**config.mk**
```make
export PLATFORM = asap7
export DESIGN_NAME = treeval_ctrl
export DESIGN_NICKNAME = d
export VERILOG_FILES = /design/src/rtl/treeval_pkg.sv /design/src/rtl/treeval_ctrl.sv
export SDC_FILE = /design/constraint.sdc
export NUM_CORES = 1
export LEC_CHECK = 0
export BUFFER_PORTS_ARGS = -buffer_cell BUFx2_ASAP7_75t_R
export CAP_MARGIN = 20
export CORE_UTILIZATION = 35
export CORNER = BC
export DETAILED_ROUTE_END_ITERATION = 6
export PLACE_DENSITY = 0.68
export REMOVE_ABC_BUFFERS = 1
export SETUP_SLACK_MARGIN = 20.0
export SYNTH_ARGS = -nofsm -noshare
export SYNTH_HDL_FRONTEND = slang
export SYNTH_SLANG_ARGS = --single-unit
```
**constraint.sdc**
```tcl
# times in ps, capacitances in fF
create_clock -name clk -period 270 [get_ports clk]
set_input_delay 54 -clock clk [delete_from_list [all_inputs] [get_ports clk]]
set_output_delay 54 -clock clk [all_outputs]
set_load 1 [all_outputs]
```
**src/rtl/treeval_pkg.sv**
```systemverilog
// Shared definitions for treeval and its configuration/evaluation sequencer.
package treeval_pkg;

  localparam int unsigned W_ADDR   = 10;
  localparam int unsigned W_N_DATA = 11;
  localparam int unsigned W_C_DATA = 10;
  localparam int unsigned W_REWARD = 11;
  localparam int unsigned W_ACTION = 3;

  typedef enum logic [1:0] {
    KIND_PAR    = 2'd0,
    KIND_REW    = 2'd1,
    KIND_ACT    = 2'd2,
    KIND_WEIGHT = 2'd3
  } cmd_kind_e;

  typedef enum logic [2:0] {
    ST_IDLE  = 3'd0,
    ST_CONF  = 3'd1,
    ST_LOAD  = 3'd2,
    ST_START = 3'd3,
    ST_WAIT  = 3'd4,
    ST_DONE  = 3'd5
  } ctrl_state_e;

  localparam logic [W_ACTION-1:0] ACT_PLAY    = 3'b001;
  localparam logic [W_ACTION-1:0] ACT_NO_PLAY = 3'b000;

  // One forwarded node write as presented on treeval's memory port.
  typedef struct packed {
    logic                par;
    logic                rew;
    logic                act;
    logic                weight;
    logic [W_ADDR-1:0]   addr;
    logic [W_N_DATA-1:0] data;
  } tv_mem_t;

endpackage

```
**src/rtl/treeval_ctrl.sv**
```systemverilog
// Sequences node-count config, typed node writes, evaluation reset and result
// capture for a single treeval instance.
module treeval_ctrl
  import treeval_pkg::*;
#(
  parameter int unsigned TIMEOUT = 64
) (
  input  logic                clk,
  input  logic                rst,
  input  logic                load_start,
  input  logic [W_C_DATA-1:0] load_nodes,
  input  logic                cmd_valid,
  output logic                cmd_ready,
  input  logic [1:0]          cmd_kind,
  input  logic [W_ADDR-1:0]   cmd_addr,
  input  logic [W_N_DATA-1:0] cmd_data,
  input  logic                cmd_last,
  input  logic                res_ack,
  output logic                busy,
  output logic                res_valid,
  output logic [W_REWARD-1:0] res_exp,
  output logic [W_ACTION-1:0] res_act,
  output logic                res_timeout,
  output logic                err_addr,
  output logic                tv_conf_nodes,
  output logic                tv_mem_par,
  output logic                tv_mem_rew,
  output logic                tv_mem_act,
  output logic                tv_mem_weight,
  output logic [W_C_DATA-1:0] tv_conf_data,
  output logic [W_ADDR-1:0]   tv_mem_addr,
  output logic [W_N_DATA-1:0] tv_mem_data,
  output logic                tv_rst,
  input  logic                tv_exp_change,
  input  logic [W_REWARD-1:0] tv_exp,
  input  logic [W_ACTION-1:0] tv_act
);

  localparam int unsigned     W_CNT   = $clog2(TIMEOUT + 1);
  localparam logic [W_CNT-1:0] CNT_MAX = W_CNT'(TIMEOUT);

  ctrl_state_e         state_q, state_d;
  logic [W_C_DATA-1:0] nodes_q, nodes_d;
  logic [W_CNT-1:0]    cnt_q, cnt_d, cnt_inc;
  tv_mem_t             mem_q, mem_d;
  logic                conf_nodes_q, conf_nodes_d;
  logic [W_C_DATA-1:0] conf_data_q, conf_data_d;
  logic                tv_rst_q, tv_rst_d;
  logic                cmd_ready_q, cmd_ready_d;
  logic                busy_q, busy_d;
  logic                res_valid_q, res_valid_d;
  logic [W_REWARD-1:0] res_exp_q, res_exp_d;
  logic [W_ACTION-1:0] res_act_q, res_act_d;
  logic                res_timeout_q, res_timeout_d;
  logic                err_q, err_d;
  logic                accept, drop;
  cmd_kind_e           kind;

  assign kind = cmd_kind_e'(cmd_kind);

  // Next state, result capture and the one-cycle-delayed strobe register.
  always_comb begin
    state_d       = state_q;
    nodes_d       = nodes_q;
    cnt_d         = cnt_q;
    mem_d         = '0;
    res_valid_d   = res_valid_q;
    res_exp_d     = res_exp_q;
    res_act_d     = res_act_q;
    res_timeout_d = res_timeout_q;
    err_d         = err_q;
    accept        = cmd_valid & cmd_ready_q;
    drop          = (cmd_addr >= nodes_q) ||
                    ((cmd_addr == '0) && ((kind == KIND_PAR) || (kind == KIND_WEIGHT)));
    cnt_inc       = (cnt_q == CNT_MAX) ? cnt_q : cnt_q + W_CNT'(1);

    case (state_q)
      ST_IDLE, ST_DONE: begin
        if (load_start) begin
          state_d     = ST_CONF;
          nodes_d     = load_nodes;
          err_d       = 1'b0;
          res_valid_d = 1'b0;
        end else if ((state_q == ST_DONE) && res_ack) begin
          state_d     = ST_IDLE;
          res_valid_d = 1'b0;
        end
      end
      ST_CONF: state_d = ST_LOAD;
      ST_LOAD: begin
        if (accept) begin
          if (drop) begin
            err_d = 1'b1;
          end else begin
            mem_d.addr = cmd_addr;
            mem_d.data = cmd_data;
            case (kind)
              KIND_PAR:    mem_d.par    = 1'b1;
              KIND_REW:    mem_d.rew    = 1'b1;
              KIND_ACT:    mem_d.act    = 1'b1;
              KIND_WEIGHT: mem_d.weight = 1'b1;
            endcase
          end
          if (cmd_last) state_d = ST_START;
        end
      end
      ST_START: begin
        state_d = ST_WAIT;
        cnt_d   = '0;
      end
      ST_WAIT: begin
        cnt_d = cnt_inc;
        // A nonzero count means this is at least the second WAIT cycle.
        if (tv_exp_change && (cnt_q != '0)) begin
          state_d       = ST_DONE;
          res_valid_d   = 1'b1;
          res_timeout_d = 1'b0;
          res_exp_d     = tv_exp;
          res_act_d     = tv_act;
        end else if (cnt_inc == CNT_MAX) begin
          state_d       = ST_DONE;
          res_valid_d   = 1'b1;
          res_timeout_d = 1'b1;
          res_exp_d     = '0;
          res_act_d     = ACT_NO_PLAY;
        end
      end
      default: state_d = ST_IDLE;
    endcase

    conf_nodes_d = (state_d == ST_CONF);
    conf_data_d  = (state_d == ST_CONF) ? nodes_d : '0;
    tv_rst_d     = (state_d == ST_START);
    cmd_ready_d  = (state_d == ST_LOAD);
    busy_d       = (state_d == ST_CONF) || (state_d == ST_LOAD) ||
                   (state_d == ST_START) || (state_d == ST_WAIT);
  end

  always_ff @(posedge clk) begin
    if (!rst) begin
      state_q       <= ST_IDLE;
      nodes_q       <= '0;
      cnt_q         <= '0;
      mem_q         <= '0;
      conf_nodes_q  <= 1'b0;
      conf_data_q   <= '0;
      tv_rst_q      <= 1'b0;
      cmd_ready_q   <= 1'b0;
      busy_q        <= 1'b0;
      res_valid_q   <= 1'b0;
      res_exp_q     <= '0;
      res_act_q     <= '0;
      res_timeout_q <= 1'b0;
      err_q         <= 1'b0;
    end else begin
      state_q       <= state_d;
      nodes_q       <= nodes_d;
      cnt_q         <= cnt_d;
      mem_q         <= mem_d;
      conf_nodes_q  <= conf_nodes_d;
      conf_data_q   <= conf_data_d;
      tv_rst_q      <= tv_rst_d;
      cmd_ready_q   <= cmd_ready_d;
      busy_q        <= busy_d;
      res_valid_q   <= res_valid_d;
      res_exp_q     <= res_exp_d;
      res_act_q     <= res_act_d;
      res_timeout_q <= res_timeout_d;
      err_q         <= err_d;
    end
  end

  assign cmd_ready     = cmd_ready_q;
  assign busy          = busy_q;
  assign res_valid     = res_valid_q;
  assign res_exp       = res_exp_q;
  assign res_act       = res_act_q;
  assign res_timeout   = res_timeout_q;
  assign err_addr      = err_q;
  assign tv_conf_nodes = conf_nodes_q;
  assign tv_conf_data  = conf_data_q;
  assign tv_mem_par    = mem_q.par;
  assign tv_mem_rew    = mem_q.rew;
  assign tv_mem_act    = mem_q.act;
  assign tv_mem_weight = mem_q.weight;
  assign tv_mem_addr   = mem_q.addr;
  assign tv_mem_data   = mem_q.data;
  assign tv_rst        = tv_rst_q;

endmodule

```
# Yosys cells after proc, flatten, opt, wreduce, memory -nomap -nowiden

Cells that the tools add are included.

$add $sub $neg: 1
$mul: 0
Divide/modulo/power cells: 0
$lt $le $gt $ge: 1
Equality and inequality tests: 19
Shift operators: 0
Mux-type cells: 29
Bitwise logic cells: 4
Reduce and logical (&&, ||, !) cells: 22

Operator list:

| kind                | count |
|---|---|
| $mux 3              | 8 |
| $mux 11             | 2 |
| $mux 10             | 2 |
| $pmux 3 s5          | 1 |
| $eq 7x7->1 const B  | 2 |
| $pmux 7 s2          | 1 |
| $eq 3x2->1 const B  | 4 |
| $mux 1              | 12 |
| $ge 10x10->1        | 1 |
| $logic_not 10->1    | 1 |
| $eq 3x3->1 const B  | 3 |
| $reduce_bool 2->1   | 4 |
| $add 7x1->7 const B | 1 |
| $mux 7              | 1 |
| $reduce_bool 7->1   | 1 |
| $eq 3x1->1 const B  | 2 |
| $ne 2x2->1 const B  | 3 |
| $ne 3x3->1 const B  | 2 |
| $logic_or 1x1->1    | 5 |
| $eq 2x2->1 const B  | 2 |
| $pmux 1 s2          | 2 |
| $reduce_and 2->1    | 2 |
| $reduce_and 4->1    | 1 |
| $reduce_or 4->1     | 1 |
| 8 further kinds     | 12 |

Flip-flop bits (word level): 76
Bits in latches: 0
Memory bits (writable): 0
Bits in read-only memories: 0
Input port bits: 54
Output and inout bits: 56
Word-level logic and storage cells: 95
Memories: 0

# Depth between registers and ports, before layout

Gate-level depths: netlist (run 1).

Depth in word-level cells: 10
Mapped depth: 8
Mapped depth without buffers: 5

# Worst setup path after synthesis (run 1)

Ideal clock, no wire load.

Path type: input to register
From: input cmd_addr[1]
To: register mem_q, in the netlist tv_mem_addr[0]
Setup time: 15.0 ps
Arrival time: 187.0 ps
Required time: 255.0 ps
Setup slack: 68.0 ps
Stages on the path: 6
Path buffers: 1
Cell sequence: OA222x2 > OA211x2 > OA211x2 > NOR3x1 > BUFx2 > AND2x2

Cells in the longest elaborated chain, start to end: 4
Elaborated cells on any way between the ends: 5

Ends and longest elaborated chain:

| what                                                 | RTL line            | source |
|---|---|---|
| start: declaration                                   | treeval_ctrl.sv:15  | `input logic [W_ADDR-1:0] cmd_addr,` |
| branches (longest 2 deep; another with $ge 10x10->1) | n/a                 |  |
| $logic_or 1x1->1 (*)                                 | treeval_ctrl.sv:73  | `drop = (cmd_addr >= nodes_q) \|\|` |
| $reduce_or 4->1 (no line) (*)                        | n/a                 |  |
| end signal: assignment                               | treeval_ctrl.sv:159 | `mem_q <= mem_d;` |
| end: declaration                                     | treeval_ctrl.sv:45  | `tv_mem_t mem_q, mem_d;` |

Mark *: on every way between the ends.
A chain may end at the register's enable or synchronous reset.

# Worst setup path after layout (run 1)

From: register cnt_q[3]
To: register busy_q, in the netlist busy

Cells in the longest elaborated chain, start to end: 10
Elaborated cells on any way between the ends: 16

Ends and longest elaborated chain:

| what                                             | RTL line            | source |
|---|---|---|
| start: declaration                               | treeval_ctrl.sv:44  | `logic [W_CNT-1:0] cnt_q, cnt_d, cnt_inc;` |
| start signal: assignment                         | treeval_ctrl.sv:158 | `cnt_q <= cnt_d;` |
| $add 7x1->7 / $eq 7x7->1 (equally long branches) | treeval_ctrl.sv:75  | `cnt_inc = (cnt_q == CNT_MAX) ? cnt_q : cnt_q + W_CNT'(1);` |
| $mux 7                                           | treeval_ctrl.sv:75  |  |
| $eq 7x7->1                                       | treeval_ctrl.sv:120 | `end else if (cnt_inc == CNT_MAX) begin` |
| $mux 3                                           | treeval_ctrl.sv:120 |  |
| $mux 3 (*)                                       | treeval_ctrl.sv:114 | `if (tv_exp_change && (cnt_q != '0)) begin` |
| $pmux 3 s5 (*)                                   | treeval_ctrl.sv:77  | `case (state_q)` |
| $eq 3x1->1 / $eq 3x2->1 (equally long branches)  | treeval_ctrl.sv:135 | `busy_d = (state_d == ST_CONF) \|\| (state_d == ST_LOAD) \|\|` |
| $logic_or 1x1->1 (2 in a row)                    | treeval_ctrl.sv:135 |  |
| $logic_or 1x1->1 (*)                             | treeval_ctrl.sv:136 | `(state_d == ST_START) \|\| (state_d == ST_WAIT);` |
| end signal: assignment                           | treeval_ctrl.sv:164 | `busy_q <= busy_d;` |
| end: declaration                                 | treeval_ctrl.sv:50  | `logic busy_q, busy_d;` |

Mark *: on every way between the ends. The rest lies on a longest branch, timed or not.

==> flow_metrics.env, run 1 <==
export IMPL_status="completed"
export IMPL_min_path_cells=2
export IMPL_reg2regPathDepth=5
export IMPL_synth_distinct_cells=39
export IMPL_antenna_cells=0
export IMPL_fin_skew_ps=2.75
export IMPL_wire_per_inst_um=1.64
export IMPL_start_util_pct=36.1
export IMPL_cts_root_buf="BUFx4"
export IMPL_grt_pass1_vias=3073
export IMPL_syn_cell_area_sq_um=47.5
export IMPL_holdBufCountCts=0
export IMPL_routed_wl_um=897
export IMPL_worst_pin_slew_ps=69.9
export IMPL_fmax_ghz=4.79
export IMPL_grt_max_degree=28
export IMPL_hpwl_um=695
export IMPL_cts_made_buffers=9
export IMPL_max_stage_delay_ps=54
export IMPL_core_area_sq_um=132
export IMPL_startpoint_type="register"
export IMPL_r2r_start="cnt_q[3]$_SDFFE_PN0P_"
export IMPL_pre_cts_ws_ps=51.1
export IMPL_drt_iter0_drc=60
export IMPL_clk_latency_ps=47
export IMPL_min_delay_start="load_nodes[8]"
export IMPL_seq_area_frac_synth_pct=46.7
export IMPL_rsz0062_at_grt="no"
export IMPL_synth_area_per_cell_sq_um=0.135
export IMPL_slew_headroom_pct=78.1
export IMPL_reg2reg_to="busy$_SDFF_PN0_"
export IMPL_track_usage_pct=6.06
export IMPL_cp_max_fo=18
export IMPL_cp_arrival_ps=255
export IMPL_crit_path_end_kind="register"
export IMPL_routed_via_density=5.84
export IMPL_io_buffers=109
export IMPL_synth_top_cells_by_count="DFFHQNx1 (76), INVx1 (70), AND2x2 (36)"
export IMPL_cts_setup_buffers=0
export IMPL_synth_flop_cell="DFFHQNx1"
export IMPL_rows=42
export IMPL_dr_wl_m3_um=369
export IMPL_holdCritPathClass="in2reg"
export IMPL_grt_ovfl_total=0
export IMPL_die_h_um=13.6
export IMPL_drc=0
export IMPL_layout_drive_gt1_share_pct=47.7
export IMPL_irDropWorstVdd_v=0.00470
export IMPL_pin_count=110
export IMPL_synth_ff_latch_count=76
export IMPL_criticalPathCategory="reg2reg"
export IMPL_syn_inst=353
export IMPL_clk_pin_slew_ps=19
export IMPL_synth_area_leaders="DFFHQNx1 (47%), AND2x2 (6.6%), INVx1 (6.4%)"
export IMPL_fin_crit_sh_pct=77.3
export IMPL_num_nets_final=512
export IMPL_vias=3194
export IMPL_htree_levels=3
export IMPL_drv_cap=0
export IMPL_synthMostInstantiatedCell="DFFHQNx1"
export IMPL_async_flop_share_pct=0
export IMPL_cts_max_path_buffers=2
export IMPL_synth_top_area_share_pct=46.7
export IMPL_ant_nets=0
export IMPL_yosys_area_top_type="DFFHQNx1"
export IMPL_p_leak_uw=0.0382
export IMPL_drt_first_pass_iters=2
export IMPL_die_w_um=13.6
export IMPL_die_area_sq_um=186
export IMPL_ff2ff_setup_slack_ps=61
export IMPL_hold_viol=0
export IMPL_finalSetupTns_ps=0
export IMPL_worst_path_buf_inv=0
export IMPL_final_min_clock_period_ps=209
export IMPL_cts_resized=0
export IMPL_critPathTopFamily="simple AND/OR/NAND/NOR gates"
export IMPL_fin_ws_ps=61.3
export IMPL_wl_m4_um=117
export IMPL_syn2layout_area_growth_pct=25.2
export IMPL_critPathRequiredTime_ps=316
export IMPL_min_to="tv_conf_data[8]$_SDFF_PN0_"
export IMPL_p_per_area_nw_per_um2=16600
export IMPL_cts_tree="done"
export IMPL_yosys_warnings=1
export IMPL_drt_m2_wl_um=362
export IMPL_maxSlewViolCount=0
export IMPL_place_congestion=0.541
export IMPL_grt_pass1_wl_um=1400
export IMPL_setup_violations=0
export IMPL_cts_sinks=76
export IMPL_cp_cell_sequence="OR5x1 > OR3x1 > AO31x2 > AND5x1 > AO21x1"
export IMPL_critPathSlowestCell="DFFHQNx1"
## registers in the layout, indices dropped and copies added, names as in the netlist
signal and cells:
tv_mem_rew 1, cnt_q 7, tv_conf_nodes 1, res_exp 11, res_act 3, tv_conf_data 10, cmd_ready 1, tv_mem_weight 1
res_timeout 1, err_addr 1, busy 1, tv_mem_data 11, state_q 3, tv_mem_act 1, tv_mem_addr 10, tv_mem_par 1
nodes_q 10, tv_rst 1, res_valid 1
## stage by stage
stage                     cell area, sq um  util [%]  power, uW  hold slack (ps)  std cells
after floorplan                       46.0         -        538             39.3        334
after global placement                56.7      43.1        578             40.8        531
after detailed placement              56.7      43.1        579             40.5        531
after CTS                             59.5      45.2        994             13.3        547
after global routing                  59.5      45.2       1010             11.3        547
final                                 59.5      45.2        986             14.9        547
## final cells by class
cell class	instances	area, sq um
clock buffer	14	2.58
clock inverter	2	0.146
fill	679	72.2
inverter	70	3.06
multi-input combinational	188	20.8
sequential	76	22.2
tap	84	2.45
timing repair buffer	113	8.30
## cells by family after synthesis
group                    share of synthesized area (%)
adder cells (fa/ha/maj)                          0.276
XOR/XNOR                                          2.36
AO/OA/AOI/OAI                                     17.6
flip-flops                                        46.7
AND/OR/NAND/NOR                                   23.5
buffers and inverters                             9.61
## placed cells by master, fill, tap and decap left out, drive strengths merged
cell	instances
AOI221	1
XOR2	6
MAJ	1
OA31	1
NAND2	18
NOR2	5
AOI21	5
OR2	4
AOI22	2
OA211	17
OAI21	4
AND5	2
OA22	1
AND2	43
OR5	2
DFFHQN	76
OR3	5
NOR3	4
NAND3	2
AO22	15
XNOR2	1
OAI22	2
AO221	1
OA21	6
OR4	3
AOI211	1
AO31	2
BUF	127
AND4	3
OA222	1
AO21	6
INV	72
AND3	24
## metal layers
layer / track usage (%) / part of all wire, % / vias to the layer above
M4: 3.52 / 13 / 48
M2: 13.2 / 40 / 1609
M3: 10.4 / 41 / 181
M6: 0 / 0 / 0
M5: 3.06 / 5.4 / 0
M1: - / - / 1356
M7: 0 / 0 / -
## worst max path at each step
stage / from / end / depth (start not counted)
3_5_place_dp: cmd_addr[3] / tv_mem_data[0]$_SDFF_PP0_ / 7
2_1_floorplan: cmd_addr[1] / tv_mem_addr[0]$_SDFF_PP0_ / 5
3_3_place_gp: cmd_addr[3] / tv_mem_data[1]$_SDFF_PP0_ / 7
4_1_cts: cnt_q[3]$_SDFFE_PN0P_ / busy$_SDFF_PN0_ / 5
5_1_grt: state_q[1]$_SDFF_PN0_ / tv_mem_data[9]$_SDFF_PP0_ / 6
6_report: cnt_q[3]$_SDFFE_PN0P_ / busy$_SDFF_PN0_ / 5
## power breakdown
part	internal (uW)	switching, uW
registers	441	13.7
clock network	264	159
logic	59.0	48.3
total	765	221
Power figures use the tool's default switching activity.
==> run 2: changes to the inputs <==
==> constraint.sdc (replaced) <==
# times in ps, capacitances in fF
create_clock -name clk -period 210 [get_ports clk]
set_input_delay 42 -clock clk [delete_from_list [all_inputs] [get_ports clk]]
set_output_delay 42 -clock clk [all_outputs]
set_load 1 [all_outputs]
==> flow_metrics.env, run 2 (same netlist as run 1, synthesis figures left out) <==
export IMPL_dr_wl_m3_um=398
export IMPL_pin_count=110
export IMPL_core_area_sq_um=132
export IMPL_hpwl_um=716
export IMPL_die_w_um=13.6
export IMPL_clk_pin_slew_ps=20
export IMPL_p_comb_share_pct=13.2
export IMPL_wl_m4_um=103
export IMPL_drt_first_pass_iters=3
export IMPL_die_h_um=13.6
export IMPL_track_usage_pct=6.24
export IMPL_worst_path_buf_inv=1
export IMPL_die_area_sq_um=186
export IMPL_clk_latency_ps=48
export IMPL_reg2regPathDepth=6
export IMPL_routed_wl_um=957
export IMPL_fmax_ghz=5.35
export IMPL_syn2layout_area_growth_pct=27.9
export IMPL_drt_iter0_drc=58
export IMPL_cts_tree="done"
export IMPL_critPathRequiredTime_ps=255
export IMPL_grt_pass1_vias=3128
export IMPL_reg2reg_to="res_exp[5]$_SDFFE_PN0P_"
export IMPL_place_congestion=0.544
export IMPL_maxSlewViolCount=0
export IMPL_globalRoutem4Util_pct=3.32
export IMPL_cts_root_buf="BUFx4"
export IMPL_drc=0
export IMPL_holdCritPathClass="in2reg"
export IMPL_routed_via_density=5.94
export IMPL_final_min_clock_period_ps=187
export IMPL_drv_cap=0
export IMPL_cp_max_fo=5
export IMPL_pwr_share_clk_pct=34.7
export IMPL_fill_cells=632
export IMPL_criticalPathCategory="reg2reg"
export IMPL_ff2ff_setup_slack_ps=23
export IMPL_fin_skew_ps=3.36
export IMPL_final_common_cell="BUFx2"
export IMPL_min_delay_start="load_nodes[6]"
export IMPL_min_to="tv_conf_data[6]$_SDFF_PN0_"
export IMPL_ant_nets=0
export IMPL_rsz0062_at_grt="no"
export IMPL_cts_made_buffers=9
export IMPL_slew_headroom_pct=79.9
export IMPL_p_per_area_nw_per_um2=18400
export IMPL_setup_violations=0
export IMPL_top_usage_layer="M2"
export IMPL_grt_ovfl_total=0
export IMPL_finalPower_uw=1120
export IMPL_startpoint_type="register"
export IMPL_cp_cell_sequence="BUFx3 > OR5x1 > OR3x2 > AO31x2 > AO22x2 > AND2x4"
export IMPL_htree_levels=3
export IMPL_grt_m3_usage_pct=10.8
export IMPL_power_frac_seq_pct=52.1
export IMPL_grt_pass1_wl_um=1440
export IMPL_irDropWorstVdd_v=0.00683
export IMPL_grt_util_m2_pct=13.5
export IMPL_drt_m2_wl_um=404
export IMPL_cts_max_path_buffers=2
export IMPL_hold_viol=0
export IMPL_cp_arrival_ps=232
export IMPL_r2r_start="cnt_q[1]$_SDFFE_PN0P_"
export IMPL_mostFrequentLayoutCells="BUFx2 (112), DFFHQNx1 (74), INVx1 (70)"
export IMPL_num_nets_final=528
export IMPL_wire_per_inst_um=1.70
export IMPL_min_path_cells=2
export IMPL_intPower_uw=833
export IMPL_antenna_cells=0
export IMPL_critPathSlowestCell="DFFHQNx1"
export IMPL_finalSetupTns_ps=0
export IMPL_start_util_pct=36.1
export IMPL_rows=42
export IMPL_grt_max_degree=26
export IMPL_switching_share_pct=25.5
export IMPL_fin_crit_sh_pct=89.0
export IMPL_io_buffers=109
export IMPL_crit_path_end_kind="register"
export IMPL_max_stage_delay_ps=44
export IMPL_layout_drive_gt1_share_pct=50.5
export IMPL_vias=3347
export IMPL_p_leak_uw=0.0396
export IMPL_p_switching_uw=286
export IMPL_worst_pin_slew_ps=64.3
export IMPL_critPathTopFamily="simple AND/OR/NAND/NOR gates"
export IMPL_cts_sinks=76
export IMPL_status="completed"
[run 2: cell count changes in the layout (fill, tap and decap cells not counted), sizes merged]
cell  change
BUF      +10
AO31      +3
INV       +3
[run 2: per-stage QoR]
step | cell area (sq um) | util [%] | instances | hold slack [ps] | setup WS [ps]
after floorplan | 46.0 | - | 334 | 39.3 | 1.25
after global placement | 57.6 | 43.7 | 539 | 40.6 | 11.8
after detailed placement | 57.6 | 43.7 | 539 | 40.6 | 9.71
after CTS | 59.9 | 45.5 | 557 | 0.919 | 18.6
after global routing | 60.7 | 46.1 | 563 | 0.202 | 20.4
final | 60.7 | 46.1 | 563 | 3.53 | 23.2
[run 2: worst max path at each step]
stage / startpoint / endpoint / slack (ps) / cells after the start
after floorplan: state_q[1]$_SDFF_PN0_ / tv_mem_addr[0]$_SDFF_PP0_ / 1 / 5
after global placement: cmd_addr[3] / tv_mem_rew$_SDFF_PP0_ / 12 / 7
after global routing: cnt_q[2]$_SDFFE_PN0P_ / busy$_SDFF_PN0_ / 20 / 5
after CTS: cnt_q[1]$_SDFFE_PN0P_ / res_exp[6]$_SDFFE_PN0P_ / 19 / 6
final: cnt_q[1]$_SDFFE_PN0P_ / res_exp[5]$_SDFFE_PN0P_ / 23 / 6
after detailed placement: cmd_addr[3] / tv_mem_rew$_SDFF_PP0_ / 10 / 7
[run 2: layout make-up]
class | instances | area [sq um] | area share, %
clock inverter | 5 | 0.394 | 0.648
sequential | 76 | 22.2 | 36.5
inverter | 70 | 3.06 | 5.04
clock buffer | 11 | 1.43 | 2.35
tap | 84 | 2.45 | 4.03
multi-input combinational | 191 | 21.6 | 35.6
timing repair buffer | 126 | 9.58 | 15.8
[run 2: per-layer routing]
| layer | vias to the layer above | share of wire, % |
|---|---|---|
| M7 | - | 0 |
| M2 | 1736 | 42 |
| M4 | 47 | 11 |
| M1 | 1396 | - |
| M5 | 0 | 5.2 |
| M6 | 0 | 0 |
| M3 | 168 | 42 |
[run 2: repair_timing]
| action | CTS | global route |
|---|---|---|
| endpoints found under the hold margin | 0 | 2 |
| endpoints found under the setup margin | 15 | 44 |
| gates cloned | 2 | 3 |
| resized for setup | 1 | 7 |
| hold buffers | 0 | 2 |
| setup buffers | 0 | 1 |
| pin swaps | 1 | 6 |
[run 2: power by group through the flow]
| stage | registers, uW | logic (uW) | clock network [uW] |
|---|---|---|---|
| global route | 583 | 155 | 410 |
| detailed placement | 603 | 146 | 0 |
| CTS | 582 | 146 | 396 |
| global placement | 603 | 144 | 0 |
| finish | 582 | 147 | 389 |
| floorplan | 604 | 88.2 | 0 |
==> run 3: changes to the inputs <==
--- a/config.mk
+++ b/config.mk
@@ -7,6 +7,7 @@
 export LEC_CHECK = 0
 export BUFFER_PORTS_ARGS = -buffer_cell BUFx2_ASAP7_75t_R
 export CAP_MARGIN = 20
+export CORE_MARGIN = 1.2
 export CORE_UTILIZATION = 35
 export CORNER = BC
 export DETAILED_ROUTE_END_ITERATION = 6
==> flow_metrics.env, run 3 (same netlist as run 1, synthesis figures left out) <==
export IMPL_cp_cell_sequence="AND4x2 > AO21x1 > AO31x2 > AND5x1 > AO21x1"
export IMPL_final_common_cell="BUFx2"
export IMPL_cts_max_path_buffers=2
export IMPL_fill_cells=643
export IMPL_criticalPathCategory="reg2reg"
export IMPL_setup_violations=0
export IMPL_cts_made_buffers=9
export IMPL_layout_drive_gt1_share_pct=49.3
export IMPL_p_leak_uw=0.0385
export IMPL_place_congestion=0.522
export IMPL_critPathRequiredTime_ps=250
export IMPL_layout_cells_non_filler=557
export IMPL_die_h_um=14.0
export IMPL_fin_ws_ps=20.7
export IMPL_startpoint_type="register"
export IMPL_syn2layout_area_growth_pct=24.8
export IMPL_vias=3252
export IMPL_drt_first_pass_iters=3
export IMPL_grt_ovfl_total=0
export IMPL_die_area_sq_um=197
export IMPL_ant_nets=0
export IMPL_fin_crit_sh_pct=90.1
export IMPL_top_layer_used="M5"
export IMPL_start_util_pct=36.2
export IMPL_grt_max_degree=30
export IMPL_num_nets_final=522
export IMPL_clk_pin_slew_ps=18
export IMPL_holdCritPathClass="in2reg"
export IMPL_io_buffers=109
export IMPL_antenna_cells=0
export IMPL_dp_cells=540
export IMPL_drt_m2_wl_um=384
export IMPL_rsz0062_at_grt="yes"
export IMPL_fin_skew_ps=2.52
export IMPL_rows=42
export IMPL_critPathTopFamily="simple AND/OR/NAND/NOR gates"
export IMPL_final_min_clock_period_ps=189
export IMPL_die_w_um=14.0
export IMPL_cts_sinks=76
export IMPL_pre_cts_ws_ps=10.6
export IMPL_htree_levels=3
export IMPL_p_per_area_nw_per_um2=17800
export IMPL_drv_cap=0
export IMPL_max_stage_delay_ps=44
export IMPL_slew_headroom_pct=80.1
export IMPL_wire_per_inst_um=1.67
export IMPL_cp_common_cell="AO21x1"
export IMPL_hpwl_um=730
export IMPL_fmax_ghz=5.28
export IMPL_cp_arrival_ps=229
export IMPL_drc=0
export IMPL_cp_max_fo=18
export IMPL_routed_wl_um=928
export IMPL_routed_via_density=5.84
export IMPL_wl_m4_um=117
export IMPL_crit_path_end_kind="register"
export IMPL_cts_tree="done"
export IMPL_dr_wl_m3_um=375
export IMPL_hold_viol=0
export IMPL_pin_count=110
export IMPL_mostFrequentLayoutCells="BUFx2 (111), DFFHQNx1 (74), INVx1 (70)"
export IMPL_clk_latency_ps=47
export IMPL_cts_root_buf="BUFx4"
export IMPL_grt_pass1_wl_um=1470
export IMPL_hold_ws_ps=3.47
export IMPL_finalSetupTns_ps=0
export IMPL_worst_pin_slew_ps=63.8
export IMPL_critPathSlowestCell="DFFHQNx1"
export IMPL_maxSlewViolCount=0
export IMPL_drt_iter0_drc=37
export IMPL_grt_pass1_vias=3150
export IMPL_core_area_sq_um=131
export IMPL_register_area_sq_um=22.2
export IMPL_status="completed"
export IMPL_multiInputGateArea_sq_um=20.8
export IMPL_worst_path_buf_inv=0
export IMPL_irDropWorstVdd_v=0.00499
export IMPL_track_usage_pct=5.83
run 3: area by class of cell:
type | count | area share (%)
sequential | 76 | 37.4
multi-input combinational | 188 | 35.0
timing repair buffer | 123 | 15.8
inverter | 70 | 5.16
tap | 84 | 4.13
clock buffer | 12 | 1.99
clock inverter | 4 | 0.492
run 3: worst paths after layout:
check | startpoint | cells past startpoint | slack, ps | end
worst min-delay path | load_nodes[4] | 2 | 3 | tv_conf_data[4]$_SDFF_PN0_
worst max-delay path | cnt_q[2]$_SDFFE_PN0P_ | 5 | 21 | busy$_SDFF_PN0_
worst max register to register | cnt_q[2]$_SDFFE_PN0P_ | 5 | 21 | busy$_SDFF_PN0_
worst min register to register | res_timeout$_SDFFE_PN0P_ | 1 | 41 | res_timeout$_SDFFE_PN0P_
run 3: per-stage QoR:
step	power (uW)	instance area, sq um	util [%]
6_report	1060	59.3	45.2
5_1_grt	1090	59.3	45.2
4_1_cts	1070	59.2	45.2
3_5_place_dp	749	57.7	44.0
3_3_place_gp	748	57.7	44.0
2_1_floorplan	692	46.0	-
run 3: per-layer routing:
metal / GRT usage, % / vias to the layer above
M6: 0 / 0
M3: 9.96 / 167
M4: 3.41 / 46
M1: - / 1376
M2: 12.9 / 1663
M7: 0 / -
M5: 2.76 / 0
run 3: timing repair:
item / in CTS / in global routing
endpoints found under the setup margin: 0 / 38
setup buffers: 0 / 1
hold buffers: 0 / 0
resized for setup: 0 / 2
endpoints found under the hold margin: 0 / 0
run 3: report_power, final:
part	total [uW]	leakage, uW	internal, uW	switching [uW]
registers	582	0.0126	568	13.8
clock network	328	0.00105	136	192
logic	147	0.0249	80.2	66.9
total	1060	0.0385	784	273
